File: config.mk
export PLATFORM = asap7
export DESIGN_NAME = trap_commit_flat
export DESIGN_NICKNAME = d
export VERILOG_FILES = /design/src/rtl/trap_commit_pkg.sv /design/src/rtl/trap_commit_if.sv /design/src/rtl/trap_csr_regs.sv /design/src/rtl/trap_commit.sv /design/src/flat_wrapper.sv
export SDC_FILE = /design/constraint.sdc
export NUM_CORES = 1
export LEC_CHECK = 0
export BUFFER_PORTS_ARGS = -buffer_cell BUFx2_ASAP7_75t_R
export CORE_MARGIN = 1
export CORE_UTILIZATION = 38
export CORNER = TC
export CTS_CLUSTER_DIAMETER = 30
export DETAILED_ROUTE_END_ITERATION = 12
export GPL_ROUTABILITY_DRIVEN = 0
export GPL_TIMING_DRIVEN = 1
export MAX_ROUTING_LAYER = M5
export PLACE_DENSITY_LB_ADDON = 0.2
export SYNTH_ARGS = -nofsm -noshare
export SYNTH_HDL_FRONTEND = slang
export SYNTH_SLANG_ARGS = --single-unit
File: constraint.sdc
# times in ps, capacitances in fF
create_clock -name clk -period 530 [get_ports clk]
set_input_delay 26.5 -clock clk [delete_from_list [all_inputs] [get_ports clk]]
set_output_delay 26.5 -clock clk [all_outputs]
set_load 5 [all_outputs]
File: src/rtl/trap_commit_pkg.sv
// Shared constants, FSM encoding and the latched trap-request payload for trap_commit.
package trap_commit_pkg;

  localparam int unsigned XLEN    = 32;
  localparam int unsigned CSR_AW  = 12;
  localparam int unsigned MODE_W  = 2;

  localparam logic [CSR_AW-1:0] CSR_MSTATUS = 12'h300;
  localparam logic [CSR_AW-1:0] CSR_MTVEC   = 12'h305;
  localparam logic [CSR_AW-1:0] CSR_MEPC    = 12'h341;
  localparam logic [CSR_AW-1:0] CSR_MCAUSE  = 12'h342;

  localparam logic [MODE_W-1:0] MODE_U = 2'b00;
  localparam logic [MODE_W-1:0] MODE_S = 2'b01;
  localparam logic [MODE_W-1:0] MODE_M = 2'b11;

  localparam int unsigned MSTATUS_MIE    = 3;
  localparam int unsigned MSTATUS_MPIE   = 7;
  localparam int unsigned MSTATUS_MPP_LO = 11;
  localparam int unsigned MSTATUS_MPP_HI = 12;

  typedef enum logic [1:0] {
    ST_IDLE    = 2'd0,
    ST_SAVE    = 2'd1,
    ST_RESTORE = 2'd2,
    ST_JUMP    = 2'd3
  } state_e;

  typedef struct packed {
    logic [XLEN-1:0]   pc;
    logic [XLEN-1:0]   code;
    logic [XLEN-1:0]   jmp_to;
    logic              chmode_do;
    logic [MODE_W-1:0] chmode_to;
  } trap_req_t;

endpackage

File: src/rtl/trap_commit_if.sv
// Trap-unit / pipeline side bus of trap_commit: requests, CSR port and redirect outputs.
interface trap_commit_if;
  import trap_commit_pkg::*;

  logic                mmu_wait;
  logic                trap_en;
  logic [XLEN-1:0]     trap_pc;
  logic [XLEN-1:0]     trap_code;
  logic [XLEN-1:0]     trap_jmp_to;
  logic                chmode_do;
  logic [MODE_W-1:0]   chmode_to;
  logic                mret_en;
  logic                csr_wen;
  logic [CSR_AW-1:0]   csr_waddr;
  logic [XLEN-1:0]     csr_wdata;
  logic [CSR_AW-1:0]   csr_raddr;
  logic [XLEN-1:0]     csr_rdata;
  logic [1:0]          trap_vec_mode;
  logic [XLEN-1:0]     trap_vec_base;
  logic                int_allow;
  logic [MODE_W-1:0]   mode;
  logic                flush;
  logic [XLEN-1:0]     new_pc;
  logic                busy;

  modport master (
    output mmu_wait, trap_en, trap_pc, trap_code, trap_jmp_to, chmode_do, chmode_to,
           mret_en, csr_wen, csr_waddr, csr_wdata, csr_raddr,
    input  csr_rdata, trap_vec_mode, trap_vec_base, int_allow, mode, flush, new_pc, busy
  );

  modport slave (
    input  mmu_wait, trap_en, trap_pc, trap_code, trap_jmp_to, chmode_do, chmode_to,
           mret_en, csr_wen, csr_waddr, csr_wdata, csr_raddr,
    output csr_rdata, trap_vec_mode, trap_vec_base, int_allow, mode, flush, new_pc, busy
  );
endinterface

File: src/rtl/trap_csr_regs.sv
// Machine trap CSR storage (mstatus/mtvec/mepc/mcause) with write port, trap save/restore and read mux.
module trap_csr_regs
  import trap_commit_pkg::*;
(
  input  logic                clk,
  input  logic                rst_n,
  input  logic                en,
  input  logic                wen,
  input  logic [CSR_AW-1:0]   waddr,
  input  logic [XLEN-1:0]     wdata,
  input  logic [CSR_AW-1:0]   raddr,
  output logic [XLEN-1:0]     rdata,
  input  logic                save,
  input  logic [XLEN-1:0]     save_pc,
  input  logic [XLEN-1:0]     save_code,
  input  logic [MODE_W-1:0]   save_mode,
  input  logic                restore,
  output logic                mie,
  output logic [MODE_W-1:0]   mpp,
  output logic [XLEN-1:0]     mepc,
  output logic [XLEN-1:0]     mtvec
);

  logic            mpie;
  logic [XLEN-1:0] mcause;
  logic [XLEN-1:0] mstatus;

  // Trap save/restore take precedence; the FSM never raises them together with wen.
  always_ff @(posedge clk or negedge rst_n) begin
    if (!rst_n) begin
      mie    <= 1'b0;
      mpie   <= 1'b0;
      mpp    <= MODE_U;
      mepc   <= '0;
      mcause <= '0;
      mtvec  <= '0;
    end else if (en) begin
      if (save) begin
        mepc   <= {save_pc[XLEN-1:2], 2'b00};
        mcause <= save_code;
        mpie   <= mie;
        mie    <= 1'b0;
        mpp    <= save_mode;
      end else if (restore) begin
        mie    <= mpie;
        mpie   <= 1'b1;
        mpp    <= MODE_U;
      end else if (wen) begin
        case (waddr)
          CSR_MSTATUS: begin
            mie  <= wdata[MSTATUS_MIE];
            mpie <= wdata[MSTATUS_MPIE];
            mpp  <= wdata[MSTATUS_MPP_HI:MSTATUS_MPP_LO];
          end
          CSR_MTVEC:  mtvec  <= wdata;
          CSR_MEPC:   mepc   <= {wdata[XLEN-1:2], 2'b00};
          CSR_MCAUSE: mcause <= wdata;
          default: ;
        endcase
      end
    end
  end

  always_comb begin
    mstatus = '0;
    mstatus[MSTATUS_MIE]                   = mie;
    mstatus[MSTATUS_MPIE]                  = mpie;
    mstatus[MSTATUS_MPP_HI:MSTATUS_MPP_LO] = mpp;
  end

  always_comb begin
    rdata = '0;
    case (raddr)
      CSR_MSTATUS: rdata = mstatus;
      CSR_MTVEC:   rdata = mtvec;
      CSR_MEPC:    rdata = mepc;
      CSR_MCAUSE:  rdata = mcause;
      default:     rdata = '0;
    endcase
  end

endmodule

File: src/rtl/trap_commit.sv
// Trap commit: sequences trap entry / MRET, switches privilege and issues a registered flush + redirect.
module trap_commit
  import trap_commit_pkg::*;
(
  input  logic         clk,
  input  logic         rst_n,
  trap_commit_if.slave bus
);

  state_e            state, state_nxt;
  trap_req_t         req;
  logic              go;
  logic              accept_trap;
  logic              csr_we;
  logic              do_save;
  logic              do_restore;
  logic [MODE_W-1:0] mode;
  logic              flush;
  logic              int_allow;
  logic [XLEN-1:0]   new_pc;
  logic              mie;
  logic [MODE_W-1:0] mpp;
  logic [XLEN-1:0]   mepc;
  logic [XLEN-1:0]   mtvec;

  assign go = !bus.mmu_wait;

  always_ff @(posedge clk or negedge rst_n) begin
    if (!rst_n)  state <= ST_IDLE;
    else if (go) state <= state_nxt;
  end

  // Trap beats MRET; CSR writes only land in an otherwise quiet IDLE cycle.
  always_comb begin
    state_nxt   = state;
    accept_trap = 1'b0;
    csr_we      = 1'b0;
    do_save     = 1'b0;
    do_restore  = 1'b0;
    case (state)
      ST_IDLE: begin
        if (bus.trap_en) begin
          accept_trap = 1'b1;
          state_nxt   = ST_SAVE;
        end else if (bus.mret_en) begin
          state_nxt   = ST_RESTORE;
        end else begin
          csr_we      = bus.csr_wen;
        end
      end
      ST_SAVE: begin
        do_save   = 1'b1;
        state_nxt = ST_JUMP;
      end
      ST_RESTORE: begin
        do_restore = 1'b1;
        state_nxt  = ST_JUMP;
      end
      ST_JUMP: state_nxt = ST_IDLE;
      default: state_nxt = ST_IDLE;
    endcase
  end

  always_ff @(posedge clk or negedge rst_n) begin
    if (!rst_n) begin
      req       <= '0;
      mode      <= MODE_M;
      new_pc    <= '0;
      flush     <= 1'b0;
      int_allow <= 1'b0;
    end else if (go) begin
      if (accept_trap) begin
        req <= '{pc: bus.trap_pc, code: bus.trap_code, jmp_to: bus.trap_jmp_to,
                 chmode_do: bus.chmode_do, chmode_to: bus.chmode_to};
      end
      if (do_save) begin
        mode   <= req.chmode_do ? req.chmode_to : MODE_M;
        new_pc <= req.jmp_to;
      end else if (do_restore) begin
        mode   <= mpp;
        new_pc <= mepc;
      end
      flush     <= (state == ST_JUMP);
      int_allow <= (mode != MODE_M) || mie;
    end
  end

  trap_csr_regs u_csr (
    .clk       (clk),
    .rst_n     (rst_n),
    .en        (go),
    .wen       (csr_we),
    .waddr     (bus.csr_waddr),
    .wdata     (bus.csr_wdata),
    .raddr     (bus.csr_raddr),
    .rdata     (bus.csr_rdata),
    .save      (do_save),
    .save_pc   (req.pc),
    .save_code (req.code),
    .save_mode (mode),
    .restore   (do_restore),
    .mie       (mie),
    .mpp       (mpp),
    .mepc      (mepc),
    .mtvec     (mtvec)
  );

  assign bus.mode          = mode;
  assign bus.flush         = flush;
  assign bus.new_pc        = new_pc;
  assign bus.int_allow     = int_allow;
  assign bus.busy          = (state != ST_IDLE);
  assign bus.trap_vec_mode = mtvec[1:0];
  assign bus.trap_vec_base = {mtvec[XLEN-1:2], 2'b00};

endmodule
File: src/flat_wrapper.sv
// flat-port wrapper written by rule: the top's interface ports become plain ports
module trap_commit_flat import trap_commit_pkg::*;
  (clk, rst_n, bus_mmu_wait, bus_trap_en, bus_trap_pc, bus_trap_code, bus_trap_jmp_to, bus_chmode_do, bus_chmode_to, bus_mret_en, bus_csr_wen, bus_csr_waddr, bus_csr_wdata, bus_csr_raddr, bus_csr_rdata, bus_trap_vec_mode, bus_trap_vec_base, bus_int_allow, bus_mode, bus_flush, bus_new_pc, bus_busy);
  trap_commit_if bus_i ();
  input  logic clk;
  input  logic rst_n;
  input wire logic [$bits(bus_i.mmu_wait)-1:0] bus_mmu_wait;
  input wire logic [$bits(bus_i.trap_en)-1:0] bus_trap_en;
  input wire logic [$bits(bus_i.trap_pc)-1:0] bus_trap_pc;
  input wire logic [$bits(bus_i.trap_code)-1:0] bus_trap_code;
  input wire logic [$bits(bus_i.trap_jmp_to)-1:0] bus_trap_jmp_to;
  input wire logic [$bits(bus_i.chmode_do)-1:0] bus_chmode_do;
  input wire logic [$bits(bus_i.chmode_to)-1:0] bus_chmode_to;
  input wire logic [$bits(bus_i.mret_en)-1:0] bus_mret_en;
  input wire logic [$bits(bus_i.csr_wen)-1:0] bus_csr_wen;
  input wire logic [$bits(bus_i.csr_waddr)-1:0] bus_csr_waddr;
  input wire logic [$bits(bus_i.csr_wdata)-1:0] bus_csr_wdata;
  input wire logic [$bits(bus_i.csr_raddr)-1:0] bus_csr_raddr;
  output wire logic [$bits(bus_i.csr_rdata)-1:0] bus_csr_rdata;
  output wire logic [$bits(bus_i.trap_vec_mode)-1:0] bus_trap_vec_mode;
  output wire logic [$bits(bus_i.trap_vec_base)-1:0] bus_trap_vec_base;
  output wire logic [$bits(bus_i.int_allow)-1:0] bus_int_allow;
  output wire logic [$bits(bus_i.mode)-1:0] bus_mode;
  output wire logic [$bits(bus_i.flush)-1:0] bus_flush;
  output wire logic [$bits(bus_i.new_pc)-1:0] bus_new_pc;
  output wire logic [$bits(bus_i.busy)-1:0] bus_busy;
  assign bus_i.mmu_wait = bus_mmu_wait;
  assign bus_i.trap_en = bus_trap_en;
  assign bus_i.trap_pc = bus_trap_pc;
  assign bus_i.trap_code = bus_trap_code;
  assign bus_i.trap_jmp_to = bus_trap_jmp_to;
  assign bus_i.chmode_do = bus_chmode_do;
  assign bus_i.chmode_to = bus_chmode_to;
  assign bus_i.mret_en = bus_mret_en;
  assign bus_i.csr_wen = bus_csr_wen;
  assign bus_i.csr_waddr = bus_csr_waddr;
  assign bus_i.csr_wdata = bus_csr_wdata;
  assign bus_i.csr_raddr = bus_csr_raddr;
  assign bus_csr_rdata = bus_i.csr_rdata;
  assign bus_trap_vec_mode = bus_i.trap_vec_mode;
  assign bus_trap_vec_base = bus_i.trap_vec_base;
  assign bus_int_allow = bus_i.int_allow;
  assign bus_mode = bus_i.mode;
  assign bus_flush = bus_i.flush;
  assign bus_new_pc = bus_i.new_pc;
  assign bus_busy = bus_i.busy;
  trap_commit u_core (.clk(clk), .rst_n(rst_n), .bus(bus_i));
endmodule
### Yosys cells after proc, flatten, opt, wreduce, memory -nomap -nowiden

Cells that the tools add are included.

* flip-flop bits (word level): 237
* bits of input ports: 161
* output and inout port bits: 103
* word-level logic and storage cells: 86

* mux-type cells: 36
* eq/ne operators: 14
* reductions and logical operators: 17
* bitwise logic cells: 3

Operators by type and width (number)
* two-way mux 32 bit: 10
* case mux 32 bit (4 select lines): 1
* equality test 12 x 10 -> 1 bit, second input constant: 8
* two-way mux 2 bit: 9
* two-way mux 1 bit: 15
* nonzero test 2 bit: 5
* AND reduction 4 bit: 2
* case mux 2 bit (3 select lines): 1
* AND reduction 2 bit: 3
* nonzero test 3 bit: 2
* AND reduction 5 bit: 1
* equality test 2 bit, second input constant: 2
* != test 3 bit, second input constant: 1
* NOT 1 bit: 3
* AND reduction 3 bit: 1
* equality test 2 x 1 -> 1 bit, second input constant: 1
* zero test 2 bit: 1
* != test 2 x 1 -> 1 bit, second input constant: 1
* != test 2 bit, second input constant: 1
* OR reduction 2 bit: 1
* logical OR 1 bit: 1

### Depth between registers and ports, before layout

Gate-level depths: netlist of the first run.

* word-level depth: 6
* gate-level depth with buffers: 8

### Hierarchy

From an unflattened synthesis of the first run, not the netlist that was laid out.

* cells, all modules: 1259
* area, all modules: 177.774 um2

By module, submodules not included
* trap_commit: sequential area each 51.934 um2, area each 92.277 um2, cells an instance 637, instances 1
* trap_csr_regs: sequential area each 37.150 um2, area each 85.497 um2, cells an instance 622, instances 1

### Worst setup path after synthesis of the first run

OpenSTA, ideal clock, no wires.

* path type: register to register
* start point: register u_core.state[0]
* end point: register u_core.u_csr.mepc[23]
* clock period less this slack: 288.5 ps
* slack: 241.5 ps
* library setup time: 25.5 ps
* buffers on the path: 2
* data arrival time: 263.0 ps
* stages on the path, launching flop included: 8
* path through: DFFASRHQNx1 -> INVx1 -> NAND2x1 -> BUFx2 -> BUFx3 -> NAND2x1 -> OA21x2 -> AOI21x1

* cells in the longest elaborated chain, start to end: 4

RTL lines
* start: declaration: RTL line trap_commit.sv:10 `state_e state, state_nxt;`
* start signal: assignment: RTL line trap_commit.sv:30 `else if (go) state <= state_nxt;`
* equality test 2 bit (tied with other cells): RTL line trap_commit.sv:40 `case (state)`
* two-way mux 1 bit: RTL line trap_commit.sv:40
* != test 2 x 1 -> 1 bit (no source line) / nonzero test 2 bit (equally long branches)
* AND reduction 4 bit (no source line)
* end signal: assignment: RTL line trap_csr_regs.sv:39 `mepc <= {save_pc[XLEN-1:2], 2'b00};`
* end signal: assignment: RTL line trap_csr_regs.sv:56 `CSR_MEPC: mepc <= {wdata[XLEN-1:2], 2'b00};`
* end: declaration: RTL line trap_csr_regs.sv:20 `output logic [XLEN-1:0] mepc,`

Parallel ways exist; a longest one is shown, timed or not.
A chain may end at the register's enable or synchronous reset.

### Worst setup path in the final report of the first run

* start point: register u_core.state[1]
* end point: register u_core.u_csr.mtvec[26]

* cells in the longest elaborated chain, start to end: 4

RTL lines
* equality test 2 x 1 -> 1 bit / equality test 2 bit (equally long branches): RTL line trap_commit.sv:40
* two-way mux 1 bit: RTL line trap_commit.sv:40
* NOT 1 bit (no source line)
* AND reduction 5 bit (no source line) *
* end signal: assignment: RTL line trap_csr_regs.sv:55 `CSR_MTVEC: mtvec <= wdata;`
* end: declaration: RTL line trap_csr_regs.sv:21 `output logic [XLEN-1:0] mtvec`

Mark *: on every way between the ends. The rest lies on a longest branch, timed or not.

==> key figures, run 1 <==
Status
  – Status: finished clean

Worst hold path
  – HP Start: bus_csr_wdata[7]
  – Hold Path Sink: u_core.u_csr.mtvec[7]
  – Worst Hold Depth: 4
  – HP Class: input port to register

Placement
  – IO Port Bufs: about 260
  – DP Area: 201 sq um
  – HPWL after DPL: between 3 and 4 mm
  – Placed insts: around 1800

Critical path
  – R2R depth: 7
  – FF-to-FF Start: u_core.state[1]
  – Crit path max-delay family: flip-flops
  – Crit path buffers/inverters: 2
  – Crit end category: register
  – Crit path max-delay cell type: DFFASRHQNx1
  – Setup CP Type: register to register
  – Crit path cell chain: XOR2x2 > OR4x1 > OR3x1 > BUFx6f > NAND2x1 > OA21x2 > BUFx2
  – Reg2reg end: u_core.u_csr.mtvec[26]
  – WP data required: 593 ps
  – Delay of the slowest critical-path stage: roughly 110 ps
  – Startpoint Class: register
  – Critical-path maximum fanout: 64
  – Data arrival, critical path: 482 ps
  – Reg2Reg Setup Slack: 111 ps

Route
  – Drt wl/cell: ~2.2 microns
  – Vias per inst: 6.64
  – DR vias: about 14000
  – Post-route DRC: 0
  – Iteration-0 DRC Markers: around 380
  – Final ANT Viol Nets: 0
  – Initial DRT Pass Iterations: 4
  – Final WL: a little under 5 mm

Die
  – Initial core utilization: 0.386
  – Full die area: 545 sq um
  – Core area: approximately 450 sq um
  – # rows: a little under 80
  – Die height: 23.3 microns
  – Die X: ~23 microns
  – Total I/O pin count: between 200 and 300

Yosys
  – Ys flop type: DFFASRHQNx1
  – FFs w/ async S/R, synth: 1.00
  – Post-Syn Area: roughly 170 sq um
  – Synth top area share: 0.510
  – Synth cell count leaders: DFFASRHQNx1, INVx1, AO21x1, NAND2x1, OA21x2
  – Most common cell in the synthesized netlist: DFFASRHQNx1
  – Syn Inst Count: between 1000 and 1500
  – Register area share after synthesis: 0.510
  – Synth top area cells: DFFASRHQNx1, OA21x2, AO21x1
  – Avg Inst Size Synth: approximately 0.15 sq um
  – Yosys Warn Count: 1
  – Biggest area consumer among synthesized cells: DFFASRHQNx1
  – Distinct cells, synth: 32
  – Yosys reg bits: 233

Clocking
  – Setup bufs post-CTS: 0
  – Clock buffer depth: 3
  – Cts bufs inserted: 16
  – Clock Tree Root: BUFx8
  – Sinks on the clock net: 233
  – Reg clk slew, reported paths: 18 ps
  – CTS tree: built
  – H-tree depth: 1
  – Latest clock arrival within the worst-skew pair: between 80 and 90 ps

Final layout
  – Share of post-route cells with drive strength above 1: 0.428
  – Finished Layout Cells: ~2200
  – Nets: 2173
  – Final instance area: approximately 240 sq um
  – Antenna cells: 0
  – Area grow syn2layout: 36.4%

Power and ir drop
  – Power per Cell Area: about 11000 mW/mm^2
  – Switching share of total power: 0.360
  – Final Power: around 2.7 mW
  – Leak: about 170 nW
  – Seq pwr share: 0.383
  – Comb power frac: 0.448
  – Clock share of power: 0.169
  – Peak supply drop: approximately 6 mV
  – Switching power: roughly 960 uW
  – Internal power: between 1.5 and 2 mW

Timing
  – Final Hold Violating Endpoints: 0
  – Period utilization: 0.791
  – RSZ-0062 raised after global routing: false
  – Worst hold margin: roughly 2.6 ps
  – Crit path time final: approximately 420 ps
  – Setup TNS: 0 ps
  – Maximum clock frequency: about 2.4 GHz
  – Worst slew margin: 0.249
  – # setup viols final: 0
  – Worst slew pin tran: about 240 ps
  – Slew Viols, Final: 0
  – Layout Skew: approximately 7.8 ps

Run
  – Max-cap violations: 0

Global route
  – Global-route wire length before repair: 7.19 mm
  – Total gr overflow: 0
  – Grt peak-use layer: M2
  – Number of global-route vias before repair: about 13000
  – GR Util All Layers: 0.136
  – Grt M3 use: 0.199
  – M4 global-route usage: 0.0211
  – M2 Track Usage GR: 0.272
  – Largest net degree at the start of global routing: 96
[registers in the layout, summed over array words and instances, names as in the netlist, 2 cells and up]
name                 cells
u_core.req              97
u_core.bus.mode          2
u_core.bus.new_pc       32
u_core.u_csr.mpp         2
u_core.u_csr.mcause     32
u_core.u_csr.mepc       30
u_core.state             2
u_core.u_csr.mtvec      32
[area by class of cell]
class	count	area (sq um)
clock buffer	26	6.44
clock inverter	2	0.481
fill	2459	212
inverter	152	6.65
multi-input combinational	710	70.0
sequential	233	88.3
tap	156	4.55
tie	235	10.3
timing repair buffer	664	49.3
[placed cells by master, fill, tap and decap left out, types with 2 or more instances in the layout]
| cell type | synthesis | routed |
|---|---|---|
| AND3x1 | 4 | 4 |
| AO21x1 | 145 | 145 |
| AOI21x1 | 33 | 33 |
| OA21x2 | 127 | 127 |
| NOR2x1 | 105 | 105 |
| AO22x1 | 4 | 4 |
| OAI22x1 | 2 | 2 |
| BUFx2 | 60 | 644 |
| OR4x1 | 3 | 3 |
| TIELOx1 | 1 | 2 |
| BUFx8 | 0 | 9 |
| OR5x1 | 3 | 3 |
| AO221x1 | 30 | 30 |
| BUFx3 | 18 | 13 |
| AND4x1 | 35 | 35 |
| OA211x2 | 33 | 33 |
| TIEHIx1 | 1 | 233 |
| OR3x1 | 8 | 8 |
| AOI211x1 | 2 | 2 |
| BUFx10 | 0 | 3 |
| OR2x2 | 3 | 3 |
| AND2x2 | 7 | 7 |
| BUFx6f | 3 | 7 |
| NAND2x1 | 130 | 130 |
| OAI21x1 | 30 | 30 |
| BUFx16f | 0 | 14 |
| DFFASRHQNx1 | 233 | 233 |
| INVx1 | 152 | 152 |
[per-layer routing]
layer  routed length [microns]  vias up
M3                        2190      807
M1                           -     5354
M6                           0        0
M5                         188        0
M4                         430      171
M2                        2010     8124
M7                           0        -
[per-stage QoR]
| stage | utilization | setup WS (ps) |
|---|---|---|
| final | 0.527 | 111 |
| after global routing | 0.527 | 98.3 |
| after CTS | 0.523 | 113 |
| after detailed placement | 0.449 | 114 |
| after global placement | 0.449 | 111 |
| after floorplan | - | 242 |
[power groups by stage]
stage / registers (mW) / clock network [mW] / logic (mW)
3_3_place_gp: 1.03 / 0 / 1.02
6_report: 1.02 / 0.451 / 1.19
5_1_grt: 1.03 / 0.471 / 1.25
4_1_cts: 1.02 / 0.457 / 1.19
3_5_place_dp: 1.03 / 0 / 1.03
2_1_floorplan: 1.00 / 0 / 0.889
[cell families after synthesis]
family,after synthesis,synth area share
XOR/XNOR,1,0.000927
flip-flops,233,0.510
other,2,0.000505
buffers and inverters,239,0.0844
AO/OA/AOI/OAI,408,0.247
AND/OR/NAND/NOR,301,0.157
[timing repair]
action / 4_1_cts / 5_1_grt
endpoints found under the setup margin: 0 / 0
hold endpoints to repair: 303 / 39
hold buffers: 359 / 26
[worst max path at each step]
stage | endpoint | start | cells after the start | slack (ps)
after floorplan | u_core.u_csr.mepc[23] | u_core.state[0] | 7 | 242
after global placement | bus_csr_rdata[22] | bus_csr_raddr[4] | 7 | 111
after detailed placement | bus_csr_rdata[22] | bus_csr_raddr[4] | 7 | 114
after CTS | bus_csr_rdata[22] | bus_csr_raddr[4] | 7 | 113
after global routing | u_core.u_csr.mtvec[26] | u_core.state[1] | 7 | 98
final | u_core.u_csr.mtvec[26] | u_core.state[1] | 7 | 111
[worst register-to-register path, stage delays in order, from the launching register on]
cell and delay, ps:
DFFASRHQNx1 112, XOR2x2 60, OR4x1 40, OR3x1 32, BUFx6f 35, NAND2x1 74
OA21x2 26, BUFx2 19
(Power assumes the default switching activity.)
==> run 2, diff against run 1 <==
==> constraint.sdc (replaced) <==
# times in ps, capacitances in fF
create_clock -name clk -period 390 [get_ports clk]
set_input_delay 19.5 -clock clk [delete_from_list [all_inputs] [get_ports clk]]
set_output_delay 19.5 -clock clk [all_outputs]
set_load 5 [all_outputs]
==> key figures, run 2 (synthesized netlist as in run 1, its figures left out) <==
Power and ir drop
  – Power per Cell Area: 15000 mW/mm^2
  – Final Power: 3.56 mW
  – Peak supply drop: 8.16 mV
  – Leak: 175 nW

Route
  – Final WL: just under 5 mm
  – Drt wl/cell: around 2.2 microns
  – Vias per inst: about 6.6
  – Post-route DRC: 0
  – Initial DRT Pass Iterations: 4
  – DR vias: 14500
  – Iteration-0 DRC Markers: 426
  – Final ANT Viol Nets: 0

Clocking
  – Setup bufs post-CTS: 0
  – H-tree depth: 1
  – Sinks on the clock net: 233
  – Clock Tree Root: BUFx8
  – Reg clk slew, reported paths: around 16 ps
  – Clock buffer depth: 3
  – CTS tree: built
  – Cts bufs inserted: 15
  – Latest clock arrival within the worst-skew pair: between 80 and 90 ps

Timing
  – RSZ-0062 raised after global routing: false
  – Setup TNS: 0 ps
  – Worst slew pin tran: around 210 ps
  – Worst slew margin: 0.345
  – Worst setup margin: about 34 ps
  – Maximum clock frequency: around 2.8 GHz
  – Layout Skew: between 7 and 8 ps
  – Period utilization: 0.914
  – Slew Viols, Final: 0
  – Crit path time final: about 360 ps
  – # setup viols final: 0
  – Final Hold Violating Endpoints: 0

Critical path
  – Crit end category: register
  – WP data required: 462 ps
  – Crit path cell chain: INVx1 > NAND2x1 > BUFx24 > NAND2x1 > OAI21x1 > OA21x2
  – Data arrival, critical path: 428 ps
  – Setup CP Type: register to register
  – Most frequent CP cell: NAND2x1
  – Crit path max-delay cell type: DFFASRHQNx1
  – Crit path max-delay family: buffers and inverters
  – Critical-path maximum fanout: 95
  – Crit path buffers/inverters: 2
  – Delay of the slowest critical-path stage: slightly above 80 ps
  – Startpoint Class: register

Global route
  – Total gr overflow: 0
  – Number of global-route vias before repair: between 10000 and 15000
  – Global-route wire length before repair: between 7 and 8 mm
  – Largest net degree at the start of global routing: between 90 and 100
  – GR Util All Layers: 0.138

Final layout
  – Most frequent cells in the layout: BUFx2, DFFASRHQNx1, TIEHIx1
  – Area grow syn2layout: 37.2%
  – Antenna cells: 0
  – Most common cell after layout, fill and taps aside: BUFx2
  – Finished Layout Cells: 2200
  – Share of post-route cells with drive strength above 1: 0.434
  – Biggest register: u_core.req
  – Nets: ~2200
  – Max reg flops: 97
  – Final Util: 0.530

Die
  – Full die area: 545 sq um
  – Initial core utilization: 0.386
  – Die height: ~23 microns
  – Total I/O pin count: 264
  – Core area: roughly 450 sq um
  – # rows: 78
  – Die X: 23.3 microns

Run
  – Max-cap violations: 0

Placement
  – Placed insts: between 1500 and 2000
  – Pre-CTS setup slack: around 66 ps
  – HPWL after DPL: roughly 3.3 mm
  – IO Port Bufs: between 200 and 300

Status
  – Status: finished clean

Worst hold path
  – HP Class: input port to register
==> run 2: power by group <==
| group | total [mW] | switching, mW | internal [mW] | leakage [nW] |
|---|---|---|---|---|
| combinational | 1.64 | 0.817 | 0.827 | 124 |
| clock | 0.539 | 0.258 | 0.282 | 8.45 |
| sequential | 1.38 | 0.218 | 1.16 | 43.1 |
| total | 3.56 | 1.29 | 2.27 | 175 |
==> run 2: final cells by class <==
cell class / instances / area [sq um]
fill: 2409 / 211
timing repair buffer: 689 / 52.0
clock buffer: 20 / 5.13
tie: 235 / 10.3
multi-input combinational: 710 / 70.0
sequential: 233 / 88.3
inverter: 152 / 6.65
clock inverter: 5 / 0.452
tap: 156 / 4.55
==> run 2: timing repair <==
item / in CTS / in global routing
hold buffers: 362 / 33
hold endpoints to repair: 272 / 39
endpoints found under the setup margin: 0 / 0
==> run 2: metrics by stage <==
step | instance area [sq um] | hold slack, ps
final | 237 | 3.70
after global routing | 237 | 0.169
after CTS | 235 | -40.0
after detailed placement | 203 | 39.5
after global placement | 203 | 37.7
after floorplan | 183 | -7.17
==> run 2: path summary, 6_finish.rpt <==
kind                                           end  cells after the start              start  slack [ps]
setup / recovery           u_core.u_csr.mcause[16]                      6    u_core.state[0]          34
hold / removal               u_core.u_csr.mepc[10]                      5  bus_csr_wdata[10]           4
setup reg to reg           u_core.u_csr.mcause[16]                      6    u_core.state[0]          34
hold reg to reg               u_core.bus.new_pc[1]                      1      u_core.req[4]          54
max in group asynchronous     u_core.bus.new_pc[5]                      5              rst_n         308
min in group asynchronous  u_core.u_csr.mcause[29]                      5              rst_n          14
==> run 2: routing by layer <==
metal	vias up	wire length [microns]	GRT usage
M2	7982	1940	0.269
M3	903	2210	0.203
M4	176	503	0.0260
M1	5400	-	-
M6	0	0	-
M7	-	0	-
M5	0	186	0.0237
==> run 2: tightest hold or removal path, delay by kind of cell <==
kind | cells | cell delay, ps
AOI/OAI and AO/OA | 2 | 29
buffers and inverters | 2 | 35
and+or+nand+nor | 1 | 15
==> run 3, diff against run 2 <==
--- a/config.mk
+++ b/config.mk
@@ -5,6 +5,7 @@
 export SDC_FILE = /design/constraint.sdc
 export NUM_CORES = 1
 export LEC_CHECK = 0
+export ABC_AREA = 1
 export BUFFER_PORTS_ARGS = -buffer_cell BUFx2_ASAP7_75t_R
 export CORE_MARGIN = 1
 export CORE_UTILIZATION = 38
==> key figures, run 3 <==
Clocking
  – Reg clk slew, reported paths: roughly 16 ps
  – Hold_buf cts: around 400
  – Setup bufs post-CTS: 0
  – CTS tree: built
  – Clock Tree Root: BUFx8
  – Latest clock arrival within the worst-skew pair: just under 90 ps
  – Sinks on the clock net: between 200 and 250
  – Clock buffer depth: 3
  – Cts bufs inserted: 16
  – H-tree depth: 1

Global route
  – Global-route wire length before repair: between 8 and 9 mm
  – Number of global-route vias before repair: 14700
  – Largest net degree at the start of global routing: slightly above 70
  – Total gr overflow: 0
  – GR Util All Layers: 0.134

Critical path
  – Data arrival, critical path: about 440 ps
  – Setup CP Type: register to register
  – Critical-path maximum fanout: 36
  – Crit end category: register
  – Startpoint Class: register
  – WP data required: 470 ps
  – Setup crit start: u_core.state[0]
  – FF-to-FF Start: u_core.state[0]

Timing
  – Maximum clock frequency: between 2 and 3 GHz
  – Period utilization: 0.916
  – Slew Viols, Final: 0
  – Setup TNS: 0 ps
  – Crit path time final: 357 ps
  – Worst slew margin: 0.465
  – Final Hold Violating Endpoints: 0
  – Worst setup margin: around 33 ps
  – # setup viols final: 0
  – Worst slew pin tran: ~170 ps
  – RSZ-0062 raised after global routing: false
  – Worst hold margin: between 2 and 3 ps
  – Layout Skew: between 9 and 10 ps

Final layout
  – Max reg flops: between 90 and 100
  – Most common cell after layout, fill and taps aside: BUFx2
  – Antenna cells: 0
  – Final Util: 0.516
  – Biggest register: u_core.req
  – Most frequent cells in the layout: BUFx2, INVx1, DFFASRHQNx1, TIEHIx1, NAND2x1
  – Share of post-route cells with drive strength above 1: 0.404
  – Area grow syn2layout: 33.7%
  – FF/Latch Area: a little under 90 sq um
  – Final instance area: around 260 sq um
  – Fillers: roughly 2800
  – Multi-input gate area: 88.0 sq um
  – Finished Layout Cells: roughly 2400
  – Nets: 2412

Route
  – Iteration-0 DRC Markers: approximately 280
  – Post-route DRC: 0
  – Vias per inst: 6.42
  – Final WL: 5.20 mm
  – Initial DRT Pass Iterations: 4
  – DR vias: around 16000
  – Drt wl/cell: between 2 and 2.5 microns
  – Final ANT Viol Nets: 0

Yosys
  – Ys flop type: DFFASRHQNx1
  – Synth top area cells: DFFASRHQNx1, NAND2x1, OAI21x1
  – Synth top area share: 0.450
  – Yosys reg bits: roughly 230
  – Distinct cells, synth: 35
  – FFs w/ async S/R, synth: 1.00
  – Biggest area consumer among synthesized cells: DFFASRHQNx1
  – Avg Inst Size Synth: roughly 0.14 sq um
  – Syn Inst Count: between 1000 and 1500
  – Synth cell count leaders: INVx1, DFFASRHQNx1, NAND2x1, OA21x2, OAI21x1
  – Yosys Warn Count: 1
  – Most common cell in the synthesized netlist: INVx1
  – Register area share after synthesis: 0.450
  – Post-Syn Area: just under 200 sq um

Die
  – Initial core utilization: 0.386
  – Full die area: slightly above 600 sq um
  – Die height: between 20 and 25 microns
  – Die X: ~25 microns
  – Total I/O pin count: approximately 260
  – # rows: 83
  – Core area: a little over 500 sq um

Placement
  – HPWL after DPL: about 3.7 mm
  – IO Port Bufs: ~260
  – DP Area: approximately 230 sq um
  – Placed insts: about 2000
  – Pre-CTS setup slack: 40.8 ps

Status
  – Status: finished clean

Power and ir drop
  – Peak supply drop: 5.25 mV
  – Leak: approximately 190 nW
  – Power per Cell Area: ~14000 mW/mm^2
  – Final Power: 3.58 mW

Worst hold path
  – HP Class: input port to asynchronous set/reset pin

Run
  – Max-cap violations: 0
==> run 3: cell count changes in the layout (fill, tap and decap cells not counted), moves of 34 or more <==
cell / delta
INVx1: +97
OAI21x1: +70
NAND2x2: +63
AO21x1: -50
AND3x1: +37
AND4x1: -34
NAND2x1: +34
==> run 3: metal layers <==
layer / part of all wire / vias up / GRT usage / routed length [microns]
M7: 0 / - / - / 0
M6: 0 / 0 / - / 0
M5: 0.033 / 0 / 0.0224 / 173
M4: 0.091 / 191 / 0.0214 / 474
M3: 0.48 / 878 / 0.207 / 2490
M2: 0.40 / 8643 / 0.251 / 2060
M1: - / 5858 / - / -
==> run 3: path summary, 6_finish.rpt <==
check	end	slack (ps)	depth (start not counted)
setup / recovery	u_core.bus.new_pc[29]	33	7
setup reg to reg	u_core.bus.new_pc[29]	33	7
hold reg to reg	u_core.u_csr.mcause[0]	68	3
max in group asynchronous	u_core.bus.mode[1]	280	5
hold / removal	u_core.req[48]	3	5
min in group clk	u_core.req[83]	4	5
==> run 3: layout make-up <==
class                   instances  area share
clock inverters                 2     0.00278
well taps                     166      0.0185
multi-input cells             808       0.336
flip-flops and latches        233       0.337
repair buffers                701       0.202
tie cells                     235      0.0392
clock buffers                  23      0.0215
inverters                     256      0.0434
==> run 3: logic make-up (layout without fill, tap and decap cells) <==
family          after synthesis  in the layout  synth area share
other cells                   2            235          0.000446
compound gates              412            412             0.234
flops                       233            233             0.450
buf+inv                     344            982             0.101
simple gates                396            396             0.215
==> run 3: report_power, final <==
group / internal (mW) / switching, mW
Clock: 0.306 / 0.268
Combinational: 0.748 / 1.05
Sequential: 1.08 / 0.136
==> run 3: worst max-delay path, cell delays in order, from the launching register on <==
cell and delay (ps):
DFFASRHQNx1 99, NOR2x2 54, NOR2x2 27, NOR2x2 31, INVx3 31, BUFx10 35
AOI211x1 21, AO21x2 31
